$ cat src/rtl/softmax_row_sched.sv
// softmax_row_sched: runs the tiled softmax core over a batch of rows.
// Each row gets a start pulse. Its score tiles are read from the score buffer and
// streamed into the core. The core's result tiles are written to the output buffer.
`timescale 1ns/1ps
module softmax_row_sched #(
    parameter int WIDTH          = 32,
    parameter int TOTAL_ELEMENTS = 16,
    parameter int TILE_SIZE      = 4,
    parameter int TILE_GAP       = 1,
    parameter int ROW_W          = 8,
    parameter int ADDR_W         = 12
) (
    input  logic                        clk,
    input  logic                        rst_n,
    input  logic                        cmd_valid,
    output logic                        cmd_ready,
    input  logic [ROW_W-1:0]            cmd_rows,
    input  logic [ADDR_W-1:0]           cmd_src,
    input  logic [ADDR_W-1:0]           cmd_dst,
    output logic                        rd_en,
    output logic [ADDR_W-1:0]           rd_addr,
    input  logic [TILE_SIZE*WIDTH-1:0]  rd_data,
    output logic                        sm_en,
    output logic                        sm_start,
    output logic [TILE_SIZE*WIDTH-1:0]  sm_tile,
    output logic                        sm_tile_valid,
    input  logic [TILE_SIZE*WIDTH-1:0]  sm_tile_out,
    input  logic                        sm_tile_out_valid,
    input  logic                        sm_done,
    output logic                        wr_en,
    output logic [ADDR_W-1:0]           wr_addr,
    output logic [TILE_SIZE*WIDTH-1:0]  wr_data,
    output logic                        busy,
    output logic [ROW_W-1:0]            rows_done,
    output logic                        all_done,
    output logic                        err
);
    localparam int TILES = TOTAL_ELEMENTS / TILE_SIZE;
    localparam int CNT_W = $clog2(TILES + 1);

    localparam logic [CNT_W-1:0]  ONE_C     = CNT_W'(1);
    localparam logic [CNT_W-1:0]  LAST_TILE = CNT_W'(TILES - 1);
    localparam logic [CNT_W-1:0]  ALL_TILES = CNT_W'(TILES);
    localparam logic [ADDR_W-1:0] TILES_A   = ADDR_W'(TILES);
    localparam logic [ROW_W-1:0]  ONE_R     = ROW_W'(1);
    localparam logic              GAP_ON    = (TILE_GAP != 0);

    localparam logic [2:0] S_IDLE   = 3'd0;
    localparam logic [2:0] S_START  = 3'd1;
    localparam logic [2:0] S_FEED   = 3'd2;
    localparam logic [2:0] S_DRAIN  = 3'd3;
    localparam logic [2:0] S_FINISH = 3'd4;

    logic [2:0]        r_state;
    logic [ROW_W-1:0]  r_rows;
    logic [ROW_W-1:0]  r_row;
    logic [ROW_W-1:0]  r_rows_done;
    logic [ADDR_W-1:0] r_src;
    logic [ADDR_W-1:0] r_dst;
    logic [ADDR_W-1:0] r_row_base;   // row*TILES, kept as a running sum
    logic [CNT_W-1:0]  r_in_cnt;
    logic [CNT_W-1:0]  r_out_cnt;
    logic              r_gap;
    logic              r_err;
    logic              r_rd_vld_p1;  // read strobe aligned with returning rd_data

    logic              w_wb_act;
    logic              w_tile_acc;
    logic              w_tile_ovf;
    logic              w_done;
    logic              w_short;
    logic              w_last_row;
    logic              w_rd_en;
    logic [CNT_W-1:0]  w_cnt_after;

    // Result tiles are accepted from START through DRAIN; a tile beyond TILES is dropped.
    assign w_wb_act    = (r_state == S_START) || (r_state == S_FEED) || (r_state == S_DRAIN);
    assign w_tile_acc  = w_wb_act && sm_tile_out_valid && (r_out_cnt != ALL_TILES);
    assign w_tile_ovf  = w_wb_act && sm_tile_out_valid && (r_out_cnt == ALL_TILES);
    assign w_done      = sm_done && ((r_state == S_FEED) || (r_state == S_DRAIN));
    // A tile that arrives with sm_done still counts toward the row before the short check.
    assign w_cnt_after = w_tile_acc ? (r_out_cnt + ONE_C) : r_out_cnt;
    assign w_short     = (w_cnt_after < ALL_TILES);
    assign w_last_row  = ((r_row + ONE_R) == r_rows);
    assign w_rd_en     = (r_state == S_FEED) && !r_gap;

    assign cmd_ready     = rst_n && (r_state == S_IDLE);
    assign busy          = (r_state != S_IDLE);
    assign sm_en         = busy;
    assign sm_start      = (r_state == S_START);
    assign rd_en         = w_rd_en;
    assign rd_addr       = w_rd_en ? (r_src + r_row_base + ADDR_W'(r_in_cnt)) : '0;
    assign sm_tile_valid = r_rd_vld_p1;
    assign sm_tile       = r_rd_vld_p1 ? rd_data : '0;
    assign wr_en         = w_tile_acc;
    assign wr_addr       = w_tile_acc ? (r_dst + r_row_base + ADDR_W'(r_out_cnt)) : '0;
    assign wr_data       = w_tile_acc ? sm_tile_out : '0;
    assign rows_done     = r_rows_done;
    assign all_done      = (r_state == S_FINISH);
    assign err           = r_err;

    // Row sequencing, tile read issue, result counting and error tracking.
    always_ff @(posedge clk or negedge rst_n) begin
        if (!rst_n) begin
            r_state     <= S_IDLE;
            r_rows      <= '0;
            r_row       <= '0;
            r_rows_done <= '0;
            r_src       <= '0;
            r_dst       <= '0;
            r_row_base  <= '0;
            r_in_cnt    <= '0;
            r_out_cnt   <= '0;
            r_gap       <= 1'b0;
            r_err       <= 1'b0;
            r_rd_vld_p1 <= 1'b0;
        end else begin
            r_rd_vld_p1 <= w_rd_en;
            if (w_tile_acc) r_out_cnt <= r_out_cnt + ONE_C;
            if (w_tile_ovf) r_err <= 1'b1;

            if (w_done) begin
                // Row complete: advance and re-arm counters for the next row's START.
                if (w_short) r_err <= 1'b1;
                r_rows_done <= r_rows_done + ONE_R;
                r_row       <= r_row + ONE_R;
                r_row_base  <= r_row_base + TILES_A;
                r_in_cnt    <= '0;
                r_out_cnt   <= '0;
                r_gap       <= 1'b0;
                r_state     <= w_last_row ? S_FINISH : S_START;
            end else begin
                case (r_state)
                    S_IDLE: begin
                        if (cmd_valid) begin
                            r_rows      <= cmd_rows;
                            r_src       <= cmd_src;
                            r_dst       <= cmd_dst;
                            r_rows_done <= '0;
                            r_err       <= 1'b0;
                            r_row       <= '0;
                            r_row_base  <= '0;
                            r_in_cnt    <= '0;
                            r_out_cnt   <= '0;
                            r_gap       <= 1'b0;
                            r_state     <= (cmd_rows == '0) ? S_FINISH : S_START;
                        end
                    end
                    S_START: r_state <= S_FEED;
                    S_FEED: begin
                        if (w_rd_en) begin
                            r_in_cnt <= r_in_cnt + ONE_C;
                            if (r_in_cnt == LAST_TILE) r_state <= S_DRAIN;
                            else                        r_gap   <= GAP_ON;
                        end else begin
                            r_gap <= 1'b0;
                        end
                    end
                    S_DRAIN:  r_state <= S_DRAIN;
                    S_FINISH: r_state <= S_IDLE;
                    default:  r_state <= S_IDLE;
                endcase
            end
        end
    end
endmodule

$ cat config.mk
export PLATFORM = ihp-sg13g2
export DESIGN_NAME = softmax_row_sched
export DESIGN_NICKNAME = d
export VERILOG_FILES = /design/src/rtl/softmax_row_sched.sv
export SDC_FILE = /design/constraint.sdc
export NUM_CORES = 1
export LEC_CHECK = 0
export ABC_CLOCK_PERIOD_IN_PS = 2800
export BUFFER_PORTS_ARGS = -buffer_cell sg13g2_buf_4
export CAP_MARGIN = 20
export CORE_AREA = 18 18 186 189
export DETAILED_ROUTE_END_ITERATION = 7
export DIE_AREA = 0 0 204 207
export PLACE_DENSITY = 0.95
export REMOVE_ABC_BUFFERS = 1
export SETUP_SLACK_MARGIN = 0.15
export SYNTH_ARGS = -nofsm -noshare
export SYNTH_HDL_FRONTEND = slang
export SYNTH_SLANG_ARGS = --single-unit
export TNS_END_PERCENT = 5
$ cat constraint.sdc
create_clock -name clk -period 2.8 [get_ports clk]
set_input_delay 0.28 -clock clk [delete_from_list [all_inputs] [get_ports clk]]
set_output_delay 0.28 -clock clk [all_outputs]
set_load 0.03 [all_outputs]
$ cat ihp-sg13g2_excerpts/config.mk
# Excerpt of ihp-sg13g2/config.mk
# The design's config.mk overrides what is set with ?=.
export DONT_USE_CELLS += \
sg13g2_lgcp_1 \
sg13g2_sighold \
sg13g2_slgcp_1 \
sg13g2_dfrbp_2
export MIN_ROUTING_LAYER    ?= Metal2
export MAX_ROUTING_LAYER    ?= Metal5
$ cat ihp-sg13g2_excerpts/tech.lef
# Excerpt of ihp-sg13g2/lef/sg13g2_tech.lef
LAYER Metal1
  TYPE ROUTING ;
  DIRECTION HORIZONTAL ;
  PITCH 0.42 ;
  WIDTH 0.16 ;
END Metal1
LAYER Metal2
  TYPE ROUTING ;
  DIRECTION VERTICAL ;
  PITCH 0.48 ;
  WIDTH 0.20 ;
END Metal2
LAYER Metal3
  TYPE ROUTING ;
  DIRECTION HORIZONTAL ;
  PITCH 0.42 ;
  WIDTH 0.20 ;
END Metal3
LAYER Metal4
  TYPE ROUTING ;
  DIRECTION VERTICAL ;
  PITCH 0.48 ;
  WIDTH 0.20 ;
END Metal4
LAYER Metal5
  TYPE ROUTING ;
  DIRECTION HORIZONTAL ;
  PITCH 0.42 ;
  WIDTH 0.20 ;
END Metal5
# Excerpt of ihp-sg13g2/lef/sg13g2_stdcell.lef
SITE CoreSite
  CLASS CORE ;
  SIZE 0.48 BY 3.78 ;
END CoreSite
$ cat ihp-sg13g2_excerpts/setRC.tcl
# Excerpt of ihp-sg13g2/setRC.tcl
# kohm/um and pF/um, for estimates until the routed wires are extracted.
set_layer_rc -layer Metal2 -resistance 2.53519E-03 -capacitance 1.69121E-04
set_layer_rc -layer Metal3 -resistance 1.54329E-03 -capacitance 1.82832E-04
set_layer_rc -layer Metal4 -resistance 6.31424E-04 -capacitance 1.66454E-04
set_layer_rc -layer Metal5 -resistance 6.84051E-04 -capacitance 8.57431E-05
set_wire_rc -signal -resistance 2.07259E-03 -capacitance 1.73072E-04
set_wire_rc -clock -resistance 2.48603E-03 -capacitance 1.44812E-04
$ cat ihp-sg13g2_excerpts/cells.lib
/* Parts of the Liberty data used for synthesis and timing (excerpt, values as in the source). It
   holds, for a selection of cell families, the type with the most total area after synthesis (run
   1). It also covers part of the worst setup path after synthesis (run 1). Some of that path's arcs
   have their delay table, in full. Of an arc's conditions, only those that set its delay on the
   path are kept. The other tables are samples, cut to their first index points. Other cells,
   attributes and tables are omitted. */
/* ihp-sg13g2/lib/sg13g2_stdcell_typ_1p20V_25C.lib */
library (sg13g2_stdcell_typ_1p20V_25C) {
  delay_model : table_lookup;
  capacitive_load_unit (1,pf);
  leakage_power_unit : "1pW";
  time_unit : "1ns";
  voltage_unit : "1V";
  nom_temperature : 25;
  nom_voltage : 1.2;
  operating_conditions (sg13g2_stdcell_typ_1p20V_25C) {
    process : 1;
    temperature : 25;
    voltage : 1.2;
  }
  lu_table_template (TIMING_DELAY_7x7ds1) {
    variable_1 : input_net_transition;
    variable_2 : total_output_net_capacitance;
  }
  power_lut_template (passive_POWER_7x1ds1) {
    variable_1 : input_transition_time;
  }
  cell (sg13g2_a21o_1) {
    area : 12.7008;
    pin (X) {
      direction : "output";
      function : "((A1*A2)+B1)";
      max_capacitance : 0.3;
      timing () {
        related_pin : "A2";
        timing_sense : positive_unate;
        timing_type : combinational;
        when : "!B1";
        cell_fall (TIMING_DELAY_7x7ds1) {
          index_1 ("0.0186, 0.0966, 0.174, 0.3294, 0.6408, 1.263, 2.5074");
          index_2 ("0.001, 0.0234, 0.039, 0.0648, 0.108, 0.18, 0.3");
          values ( \
            "0.100553, 0.165033, 0.201213, 0.259171, 0.355489, 0.515701, 0.782203", \
            "0.131804, 0.196942, 0.23306, 0.291116, 0.387456, 0.548023, 0.814058", \
            "0.153553, 0.220067, 0.256482, 0.31468, 0.411171, 0.57123, 0.837844", \
            "0.18601, 0.25557, 0.292401, 0.350942, 0.447564, 0.607951, 0.87445", \
            "0.229472, 0.306266, 0.343796, 0.40263, 0.499519, 0.660145, 0.926723", \
            "0.282862, 0.371853, 0.412092, 0.472445, 0.56862, 0.728643, 0.996356", \
            "0.351107, 0.459021, 0.503041, 0.567354, 0.664991, 0.826321, 1.09324" \
          );
        }
      }
    }
    pin (A1) {
      direction : "input";
      capacitance : 0.00271758;
    }
    pin (A2) {
      direction : "input";
      capacitance : 0.00280734;
    }
    pin (B1) {
      direction : "input";
      capacitance : 0.00263163;
    }
  }
  cell (sg13g2_and2_1) {
    area : 9.072;
    cell_leakage_power : 137.61;
    pin (X) {
      direction : "output";
      function : "(A*B)";
      max_capacitance : 0.3;
    }
    pin (A) {
      direction : "input";
      capacitance : 0.00254256;
    }
    pin (B) {
      direction : "input";
      capacitance : 0.00253612;
    }
  }
  cell (sg13g2_dfrbpq_1) {
    area : 48.9888;
    cell_leakage_power : 510.516;
    pin (Q) {
      direction : "output";
      function : "IQ";
      max_capacitance : 0.3;
      timing () {
        related_pin : "CLK";
        timing_sense : non_unate;
        timing_type : rising_edge;
        cell_rise (TIMING_DELAY_7x7ds1) {
          index_1 ("0.0186, 0.0966, 0.174, 0.3294, 0.6408, 1.263, 2.5074");
          index_2 ("0.001, 0.0234, 0.039, 0.0648, 0.108, 0.18, 0.3");
          values ( \
            "0.156312, 0.221556, 0.264872, 0.336742, 0.456284, 0.655461, 0.98727", \
            "0.193883, 0.259702, 0.303134, 0.374646, 0.494267, 0.693571, 1.02603", \
            "0.219552, 0.28525, 0.328671, 0.400172, 0.519756, 0.718981, 1.05283", \
            "0.258003, 0.323679, 0.367198, 0.438686, 0.558207, 0.75734, 1.0894", \
            "0.313349, 0.378983, 0.422406, 0.494019, 0.613563, 0.812697, 1.14462", \
            "0.389671, 0.455303, 0.498808, 0.570266, 0.689911, 0.889149, 1.22102", \
            "0.492522, 0.55849, 0.601935, 0.673454, 0.793027, 0.992345, 1.32417" \
          );
        }
      }
    }
    pin (CLK) {
      direction : "input";
      capacitance : 0.00276968;
      internal_power () {
        rise_power (passive_POWER_7x1ds1) {
          index_1 ("0.0186, 0.0966");
          values ( \
            "0.0110468, 0.0106605" \
          );
        }
      }
    }
    pin (D) {
      direction : "input";
      capacitance : 0.00141962;
    }
    pin (RESET_B) {
      direction : "input";
      capacitance : 0.00508666;
    }
    ff (IQ,IQN) {
      clear : "RESET_B'";
      clocked_on : "CLK";
      next_state : "D";
    }
  }
  cell (sg13g2_mux2_1) {
    area : 18.144;
    cell_leakage_power : 246.339;
    pin (X) {
      direction : "output";
      function : "(!S*A0)+(S*A1)";
      max_capacitance : 0.3;
    }
    pin (A0) {
      direction : "input";
      capacitance : 0.00278055;
    }
    pin (A1) {
      direction : "input";
      capacitance : 0.00288461;
    }
    pin (S) {
      direction : "input";
      capacitance : 0.00505031;
    }
  }
  cell (sg13g2_nand2_1) {
    area : 7.2576;
    pin (Y) {
      direction : "output";
      function : "!(A*B)";
      max_capacitance : 0.3;
      timing () {
        related_pin : "A";
        timing_sense : negative_unate;
        timing_type : combinational;
        cell_rise (TIMING_DELAY_7x7ds1) {
          index_1 ("0.0186, 0.0966, 0.174, 0.3294, 0.6408, 1.263, 2.5074");
          index_2 ("0.001, 0.0234, 0.039, 0.0648, 0.108, 0.18, 0.3");
          values ( \
            "0.022718, 0.0868603, 0.130096, 0.20142, 0.320847, 0.520133, 0.85146", \
            "0.0437056, 0.129513, 0.174291, 0.246105, 0.365471, 0.565524, 0.89649", \
            "0.0541793, 0.163308, 0.213434, 0.287968, 0.407899, 0.606988, 0.938816", \
            "0.0673349, 0.215685, 0.278617, 0.36541, 0.493274, 0.695091, 1.0268", \
            "0.0822709, 0.29173, 0.37664, 0.49014, 0.644312, 0.865312, 1.20561", \
            "0.0964593, 0.388683, 0.511224, 0.665425, 0.871485, 1.1448, 1.53076", \
            "0.10454, 0.507495, 0.681373, 0.905076, 1.19194, 1.56387, 2.05647" \
          );
        }
      }
    }
    pin (A) {
      direction : "input";
      capacitance : 0.00288593;
    }
    pin (B) {
      direction : "input";
      capacitance : 0.00297812;
    }
  }
  cell (sg13g2_xnor2_1) {
    area : 14.5152;
    cell_leakage_power : 194.767;
    pin (Y) {
      direction : "output";
      function : "!(A^B)";
      max_capacitance : 0.3;
    }
    pin (A) {
      direction : "input";
      capacitance : 0.00562179;
    }
    pin (B) {
      direction : "input";
      capacitance : 0.00508831;
    }
  }
}
* The excerpt's cells in the synthesized netlist (run 1)
** Instances and area
- dfrbpq_1 :: number 70, area 3429.2 sq um
- and2_1 :: number 281, area 2549.2 sq um
- xnor2_1 :: number 55, area 798.3 sq um
- mux2_1 :: number 40, area 725.8 sq um
- nand2_1 :: number 63, area 457.2 sq um
- a21o_1 :: number 13, area 165.1 sq um
- types not in the excerpt (28) :: number 459, area 4218.0 sq um
- total :: number 981, area 12342.9 sq um

* Worst setup path after synthesis (run 1), arc by arc
OpenSTA, ideal clock, no wires.
** Start of the path
- Path type :: reg-to-output
- Launch clock arrival :: 0.0000 ns
** Arcs
- dfrbpq_1 :: arc CLK->Q, edge in and out rise->rise, input slew 0.0000 ns, load capacitance 0.0087 pF, cell delay 0.1698 ns
- buf_8 :: arc A->X, edge in and out rise->rise, input slew 0.0467 ns, load capacitance 0.0190 pF, cell delay 0.0766 ns
- xor2_1 :: arc A->X, edge in and out rise->rise, input slew 0.0244 ns, load capacitance 0.0227 pF, cell delay 0.2043 ns
- mux2_1 :: arc S->X, edge in and out rise->fall, input slew 0.2134 ns, load capacitance 0.0028 pF, cell delay 0.2062 ns
- a21o_1 :: arc A2->X, edge in and out fall->fall, input slew 0.0354 ns, load capacitance 0.0114 pF, cell delay 0.1374 ns
- nor3_1 :: arc A->Y, edge in and out fall->rise, input slew 0.0522 ns, load capacitance 0.0087 pF, cell delay 0.1567 ns
- nor3_2 :: arc C->Y, edge in and out rise->fall, input slew 0.1492 ns, load capacitance 0.0109 pF, cell delay 0.0712 ns
- nand2_1 :: arc A->Y, edge in and out fall->rise, input slew 0.0618 ns, load capacitance 0.0031 pF, cell delay 0.0415 ns
- nand4_1 :: arc B->Y, edge in and out rise->fall, input slew 0.0321 ns, load capacitance 0.0300 pF, cell delay 0.3065 ns
** At the end point
- Arrival time :: 1.3702 ns
- Required time :: 2.5200 ns
- Slack :: 1.1498 ns

==> impl_metrics.tcl, run 1 <==
set metrics [dict create \
    avgRoutedWirePerCell_um 37.6 \
    rows 45 \
    min_to "r_dst[1]" \
    ys_seq_area_share_pct 27.8 \
    multi_input_area_sq_um 7850 \
    synth-seq-cells 70 \
    critPathLaunchType "flip-flop" \
    min_path_type "in -> reg" \
    grt_max_degree 17 \
    routed_wl_mm 59.6 \
    antenna_left 0 \
    nFillCells 1260 \
    drt_iter0_drc 807 \
    worstReg2RegEnd "r_row_base[11]" \
    crit_arrival_ps 2120 \
    clk_latency_ps 300 \
    syn-cell-area_sq_um 12300 \
    die_w_um 204 \
    leakagePower_nw 681 \
    cts-resized-gates 0 \
    crit_path_end_kind "output pin" \
    vias_per_cell 6.01 \
    drc 0 \
    worst_slew_pin_slew_ps 366 \
    maxSlewHeadroom_pct 85.4 \
    coreArea_sq_um 28500 \
    initial_core_util_pct 43.3 \
    io_buffers 589 \
    die-area_sq_um 42200 \
    max_freq_ghz 0.417 \
    area_delta_synth_final_pct 73.9 \
    p_per_area_nw_per_um2 388 \
    vias 9546 \
    final.period_utilization_pct 85.7 \
    fin_crit_ps 2400 \
    fin_area_sq_um 21500 \
    grt_pass1_vias 8695 \
    postCtsSetupRepairBufs 0 \
    setup_violations 0 \
    ctsHoldBuffers 0 \
    drt-pass1-iter-count 6 \
    dpl.hpwl_mm 53.7 \
    placed_area_sq_um 20700 \
    slew_viol_final 0 \
    hold_depth 2 \
    worstSetupPathType "reg -> out" \
    yosys.area_share.simple_pct 37.7 \
    clock-sinks 70 \
    r2r_cells 8 \
    nets 1873 \
    io_pins 590 \
    grt_use_total_pct 18.3 \
    required_ps 2520 \
    die_h_um 207 \
    hold_viol_final 0 \
    h-tree-depth 4 \
    grt_overflow 0 \
    cts_tree "built" \
    timing.hold.ws_ps 167 \
    skew_ps 14.3 \
    yosysWarningCount 1 \
    outcome "finished with violations" \
    drv_fanout 1 \
    rsz0062_at_grt "no" \
    globalplace.congestion 0.756 \
    r2r-start "r_row_base[4]" \
    synth_comb_area_leader "simple AND/OR/NAND/NOR gates" \
    ys_types 34 \
    synth_xor_area_share_pct 8.70 \
    synthMuxAreaShare_pct 5.88 \
    ir_drop_mv 8.79 \
    seq_area_sq_um 3430 \
    clk_pin_slew_ps 30 \
    worstHoldStart "cmd_dst[1]" \
    cts_root_buf "buf_8" \
    synth_cells 981 \
    violations "fanout limit" \
    drive_above_1_share_pct 38.7 \
    cp_max_fo 8 \
    maxCapViolCount 0 \
    final_common_cell "buf_4" \
    grt_pass1_wl_mm 81.1 \
    antenna_cells 0 \
    layout_common_cells "589 x buf_4, 281 x and2_1, 89 x buf_1" \
    numCtsBuffers 17 \
    antenna_found_initial 0 \
    tns_ps 0 \
    cts_buffer_depth 2 \
    nWellTaps 0 \
    crit_start "r_state[1]" \
    synth_ff_type "dfrbpq_1" \
    syn_avg_cell_area_sq_um 12.6 \
    r2r_slack_ps 1100 \
    synth_compound_area_share_pct 11.3 \
]
## cells in the mapped netlist, types with 5 or more instances
master	n	area (sq um)
a21o_1	13	165
nand2_1	63	457
nand3_1	27	245
nand4_1	11	120
nor3_1	23	209
a21oi_1	41	372
nor2b_1	11	99.8
buf_1	58	421
o21ai_1	68	617
and2_1	281	2550
dfrbpq_1	70	3430
a22oi_1	13	141
or2_1	10	90.7
buf_2	33	299
xor2_1	19	276
inv_1	30	163
nor2_1	59	428
a221oi_1	7	102
nand2b_1	15	136
xnor2_1	55	798
mux2_1	40	726
nor4_1	6	65.3
buf_4	5	72.6
or4_1	5	72.6
## power by group
group / internal [mW] / switching, mW
Sequential: 1.85 / 0.298
Combinational: 2.16 / 2.80
Clock: 0.865 / 0.362
Total: 4.87 / 3.46
## worst max-delay path, stage by stage, from the launching register on
cell,delay (ps)
dfrbpq_1,230
nor2_1,80
nor3_2,220
nand2b_1,320
inv_2,120
buf_1,160
buf_1,180
buf_1,230
and2_1,150
buf_4,120
## per-stage QoR
stage	utilization (%)	setup slack, ps	total power [mW]	instances
5_1_grt	75.3	211	8.71	1588
4_1_cts	75.3	422	8.29	1588
3_3_place_gp	72.5	788	6.88	1561
2_1_floorplan	-	662	4.88	882
3_5_place_dp	72.5	661	7.02	1561
6_report	75.3	401	8.33	1588
## how the worst max path moves through the flow
stage	endpoint	slack (ps)	cells after the start
floorplan	wr_addr[5]	660	6
global placement	wr_data[26]	790	10
detailed placement	wr_data[26]	660	10
CTS	wr_data[26]	420	9
global route	wr_data[26]	210	9
finish	wr_data[26]	400	9
## final cells by class
cell class	count	area share, %
clock buffers	17	3.49
flip-flops and latches	70	16.0
multi-input cells	780	36.6
clock inverters	10	0.254
inverters	32	0.828
repair buffers	679	42.9
## layer usage
metal / vias to the layer above / track usage, % / routed length, um
Metal4: 14 / 3.71 / 5790
Metal3: 616 / 29.1 / 27400
Metal1: 4436 / - / -
Metal5: - / 0 / 77
Metal2: 4480 / 42.5 / 26400
## logic make-up (layout without fill, tap and decap cells)
family,after synthesis,after routing
DFF,70,70
and+or+nand+nor,524,524
buffers and inverters,131,738
xor gates and xnor gates,74,74
muxes,40,40
AOI/OAI and AO/OA,142,142
## registers in the layout, indices dropped and copies added, names as in the netlist
register       cells
r_dst             12
r_src             12
r_row_base        10
r_row              8
r_rows             8
rows_done          8
r_in_cnt           3
r_out_cnt          3
r_state            3
err                1
r_gap              1
sm_tile_valid      1
Power figures use the tool's default switching activity.
==> inputs of run 2 (changes only) <==
--- a/config.mk
+++ b/config.mk
@@ -6,12 +6,12 @@
 export NUM_CORES = 1
 export LEC_CHECK = 0
 export ABC_CLOCK_PERIOD_IN_PS = 2800
-export BUFFER_PORTS_ARGS = -buffer_cell sg13g2_buf_4
 export CAP_MARGIN = 20
 export CORE_AREA = 18 18 186 189
 export DETAILED_ROUTE_END_ITERATION = 7
 export DIE_AREA = 0 0 204 207
-export PLACE_DENSITY = 0.95
+export DONT_BUFFER_PORTS = 1
+export PLACE_DENSITY = 0.7
 export REMOVE_ABC_BUFFERS = 1
 export SETUP_SLACK_MARGIN = 0.15
 export SYNTH_ARGS = -nofsm -noshare
==> run 2 against run 1 <==
The flow still finishes with violations (fanout limit). Combinational power down 28%. Total power down 17%. Non-clock buffer count down 593. Via count down 28%. Final area down 40%. Sequential power about the same. Largest power group unchanged. Highest routed layer unchanged. Clock power about the same. Count of clock-buffer cells in the layout unchanged. First-iteration DRC count down 38%. Flip-flop and latch count unchanged.
==> impl_metrics.tcl, run 2 (synthesis gave the netlist of run 1 again) <==
set metrics [dict create \
    outcome "finished with violations" \
    violations "fanout limit" \
    nets 1280 \
    placed_area_sq_um 12100 \
    cts_buffer_depth 2 \
    vias 6858 \
    switching_power_mw 3.13 \
    final.period_utilization_pct 82.6 \
    drt_iter0_drc 499 \
    fin_total_pwr_mw 6.96 \
    maxCapViolCount 0 \
    rsz0062_at_grt "no" \
    fin_crit_ps 2310 \
    multi_input_area_sq_um 7850 \
    setup_violations 0 \
    nWellTaps 0 \
    ctsHoldBuffers 0 \
    ir_drop_mv 21.0 \
    die_h_um 207 \
    grt_pass1_wl_mm 65.4 \
    grt_use_total_pct 15.0 \
    routed_wl_mm 49.6 \
    reg_top3 "r_dst x12, r_src x12, r_row_base x10" \
    drv_fanout 1 \
    required_ps 2520 \
    crit_path_end_kind "output pin" \
    area_delta_synth_final_pct 4.40 \
    hold_viol_final 0 \
    seqPwrFrac_pct 31.2 \
    final_common_cell "and2_1" \
    seq_area_sq_um 3430 \
    grt_pass1_vias 6465 \
    r2r_cells 5 \
    nFillCells 1756 \
    timing.hold.ws_ps 78.8 \
    p_per_area_nw_per_um2 540 \
    slew_viol_final 0 \
    io_buffers 0 \
    avgRoutedWirePerCell_um 49.9 \
    worst_slew_pin_slew_ps 477 \
    die_w_um 204 \
    rows 45 \
    globalplace.congestion 0.813 \
    h-tree-depth 4 \
    leakagePower_nw 1040 \
    numCtsBuffers 17 \
    drc 0 \
    grt_overflow 0 \
    tns_ps 0 \
    drive_above_1_share_pct 2.41 \
    layout_common_cells "281 x and2_1, 86 x buf_1, 70 x dfrbpq_1" \
    cts_root_buf "buf_8" \
    vias_per_cell 6.89 \
    die-area_sq_um 42200 \
    p_int_mw 3.83 \
    min_path_type "in -> async" \
    skew_ps 18.2 \
    antenna_cells 0 \
    clockPowerShare_pct 17.7 \
    clock-sinks 70 \
    max_freq_ghz 0.433 \
    grt_max_degree 72 \
    antenna_left 0 \
    clk_pin_slew_ps 30 \
    initial_core_util_pct 43.3 \
    clk_latency_ps 310 \
    critPathLaunchType "flip-flop" \
    swShare_pct 45.0 \
    io_pins 590 \
    cts_tree "built" \
    comb_power_share_pct 51.1 \
    cp_max_fo 8 \
    crit_arrival_ps 2030 \
    coreArea_sq_um 28500 \
    drt-pass1-iter-count 4 \
    fin_area_sq_um 12900 \
    postCtsSetupRepairBufs 0 \
    dpl.hpwl_mm 44.6 \
    cts-resized-gates 0 \
    maxSlewHeadroom_pct 81.0 \
    antenna_found_initial 4 \
    worstSetupPathType "reg -> out" \
    utilization_pct 45.2 \
]
-- run 2: cell count changes in the layout (fill, tap and decap cells not counted), sizes merged --
cell / previous run / this run
buf: 696 / 103
-- run 2: final timing paths --
check / startpoint / to / slack, ps
min in group clk: cmd_src[7] / r_src[7] / 100
worst max-delay path: r_state[1] / wr_data[127] / 490
worst min-delay path: rst_n / rows_done[7] / 80
max in group asynchronous: rst_n / r_row_base[3] / 2650
worst max register to register: r_state[2] / r_rows[2] / 1170
worst min register to register: r_src[5] / r_src[5] / 320
-- run 2: critical path: stages (launching register included) --
cell	delay (ps)
dfrbpq_1	240
nor2_1	80
nor3_2	220
nand2b_1	270
inv_2	120
buf_1	120
buf_1	130
buf_1	150
buf_1	160
and2_1	240
-- run 2: power groups by stage --
| stage | registers (mW) | logic (mW) | clock network, mW |
|---|---|---|---|
| 2_1_floorplan | 2.22 | 2.66 | 0 |
| 3_3_place_gp | 2.17 | 3.49 | 0 |
| 3_5_place_dp | 2.18 | 3.52 | 0 |
| 4_1_cts | 2.16 | 3.53 | 1.24 |
| 5_1_grt | 2.21 | 3.81 | 1.29 |
| 6_report | 2.17 | 3.56 | 1.23 |
-- run 2: area by class of cell --
class	count	area share, %
flip-flops and latches	70	26.6
repair buffers	86	4.84
inverters	32	1.38
multi-input cells	780	60.9
clock buffers	17	5.82
clock inverters	10	0.422
-- run 2: through the flow --
stage	cells	setup WS (ps)
finish	995	488
global route	995	272
CTS	995	491
detailed placement	968	808
global placement	968	838
floorplan	882	662
-- run 2: per-layer routing --
| layer | vias up | global-route usage (%) | wire length [um] |
|---|---|---|---|
| Metal1 | 3240 | - | - |
| Metal5 | - | 0.585 | 653 |
| Metal2 | 3313 | 28.2 | 19600 |
| Metal4 | 34 | 2.76 | 2750 |
| Metal3 | 271 | 28.6 | 26600 |
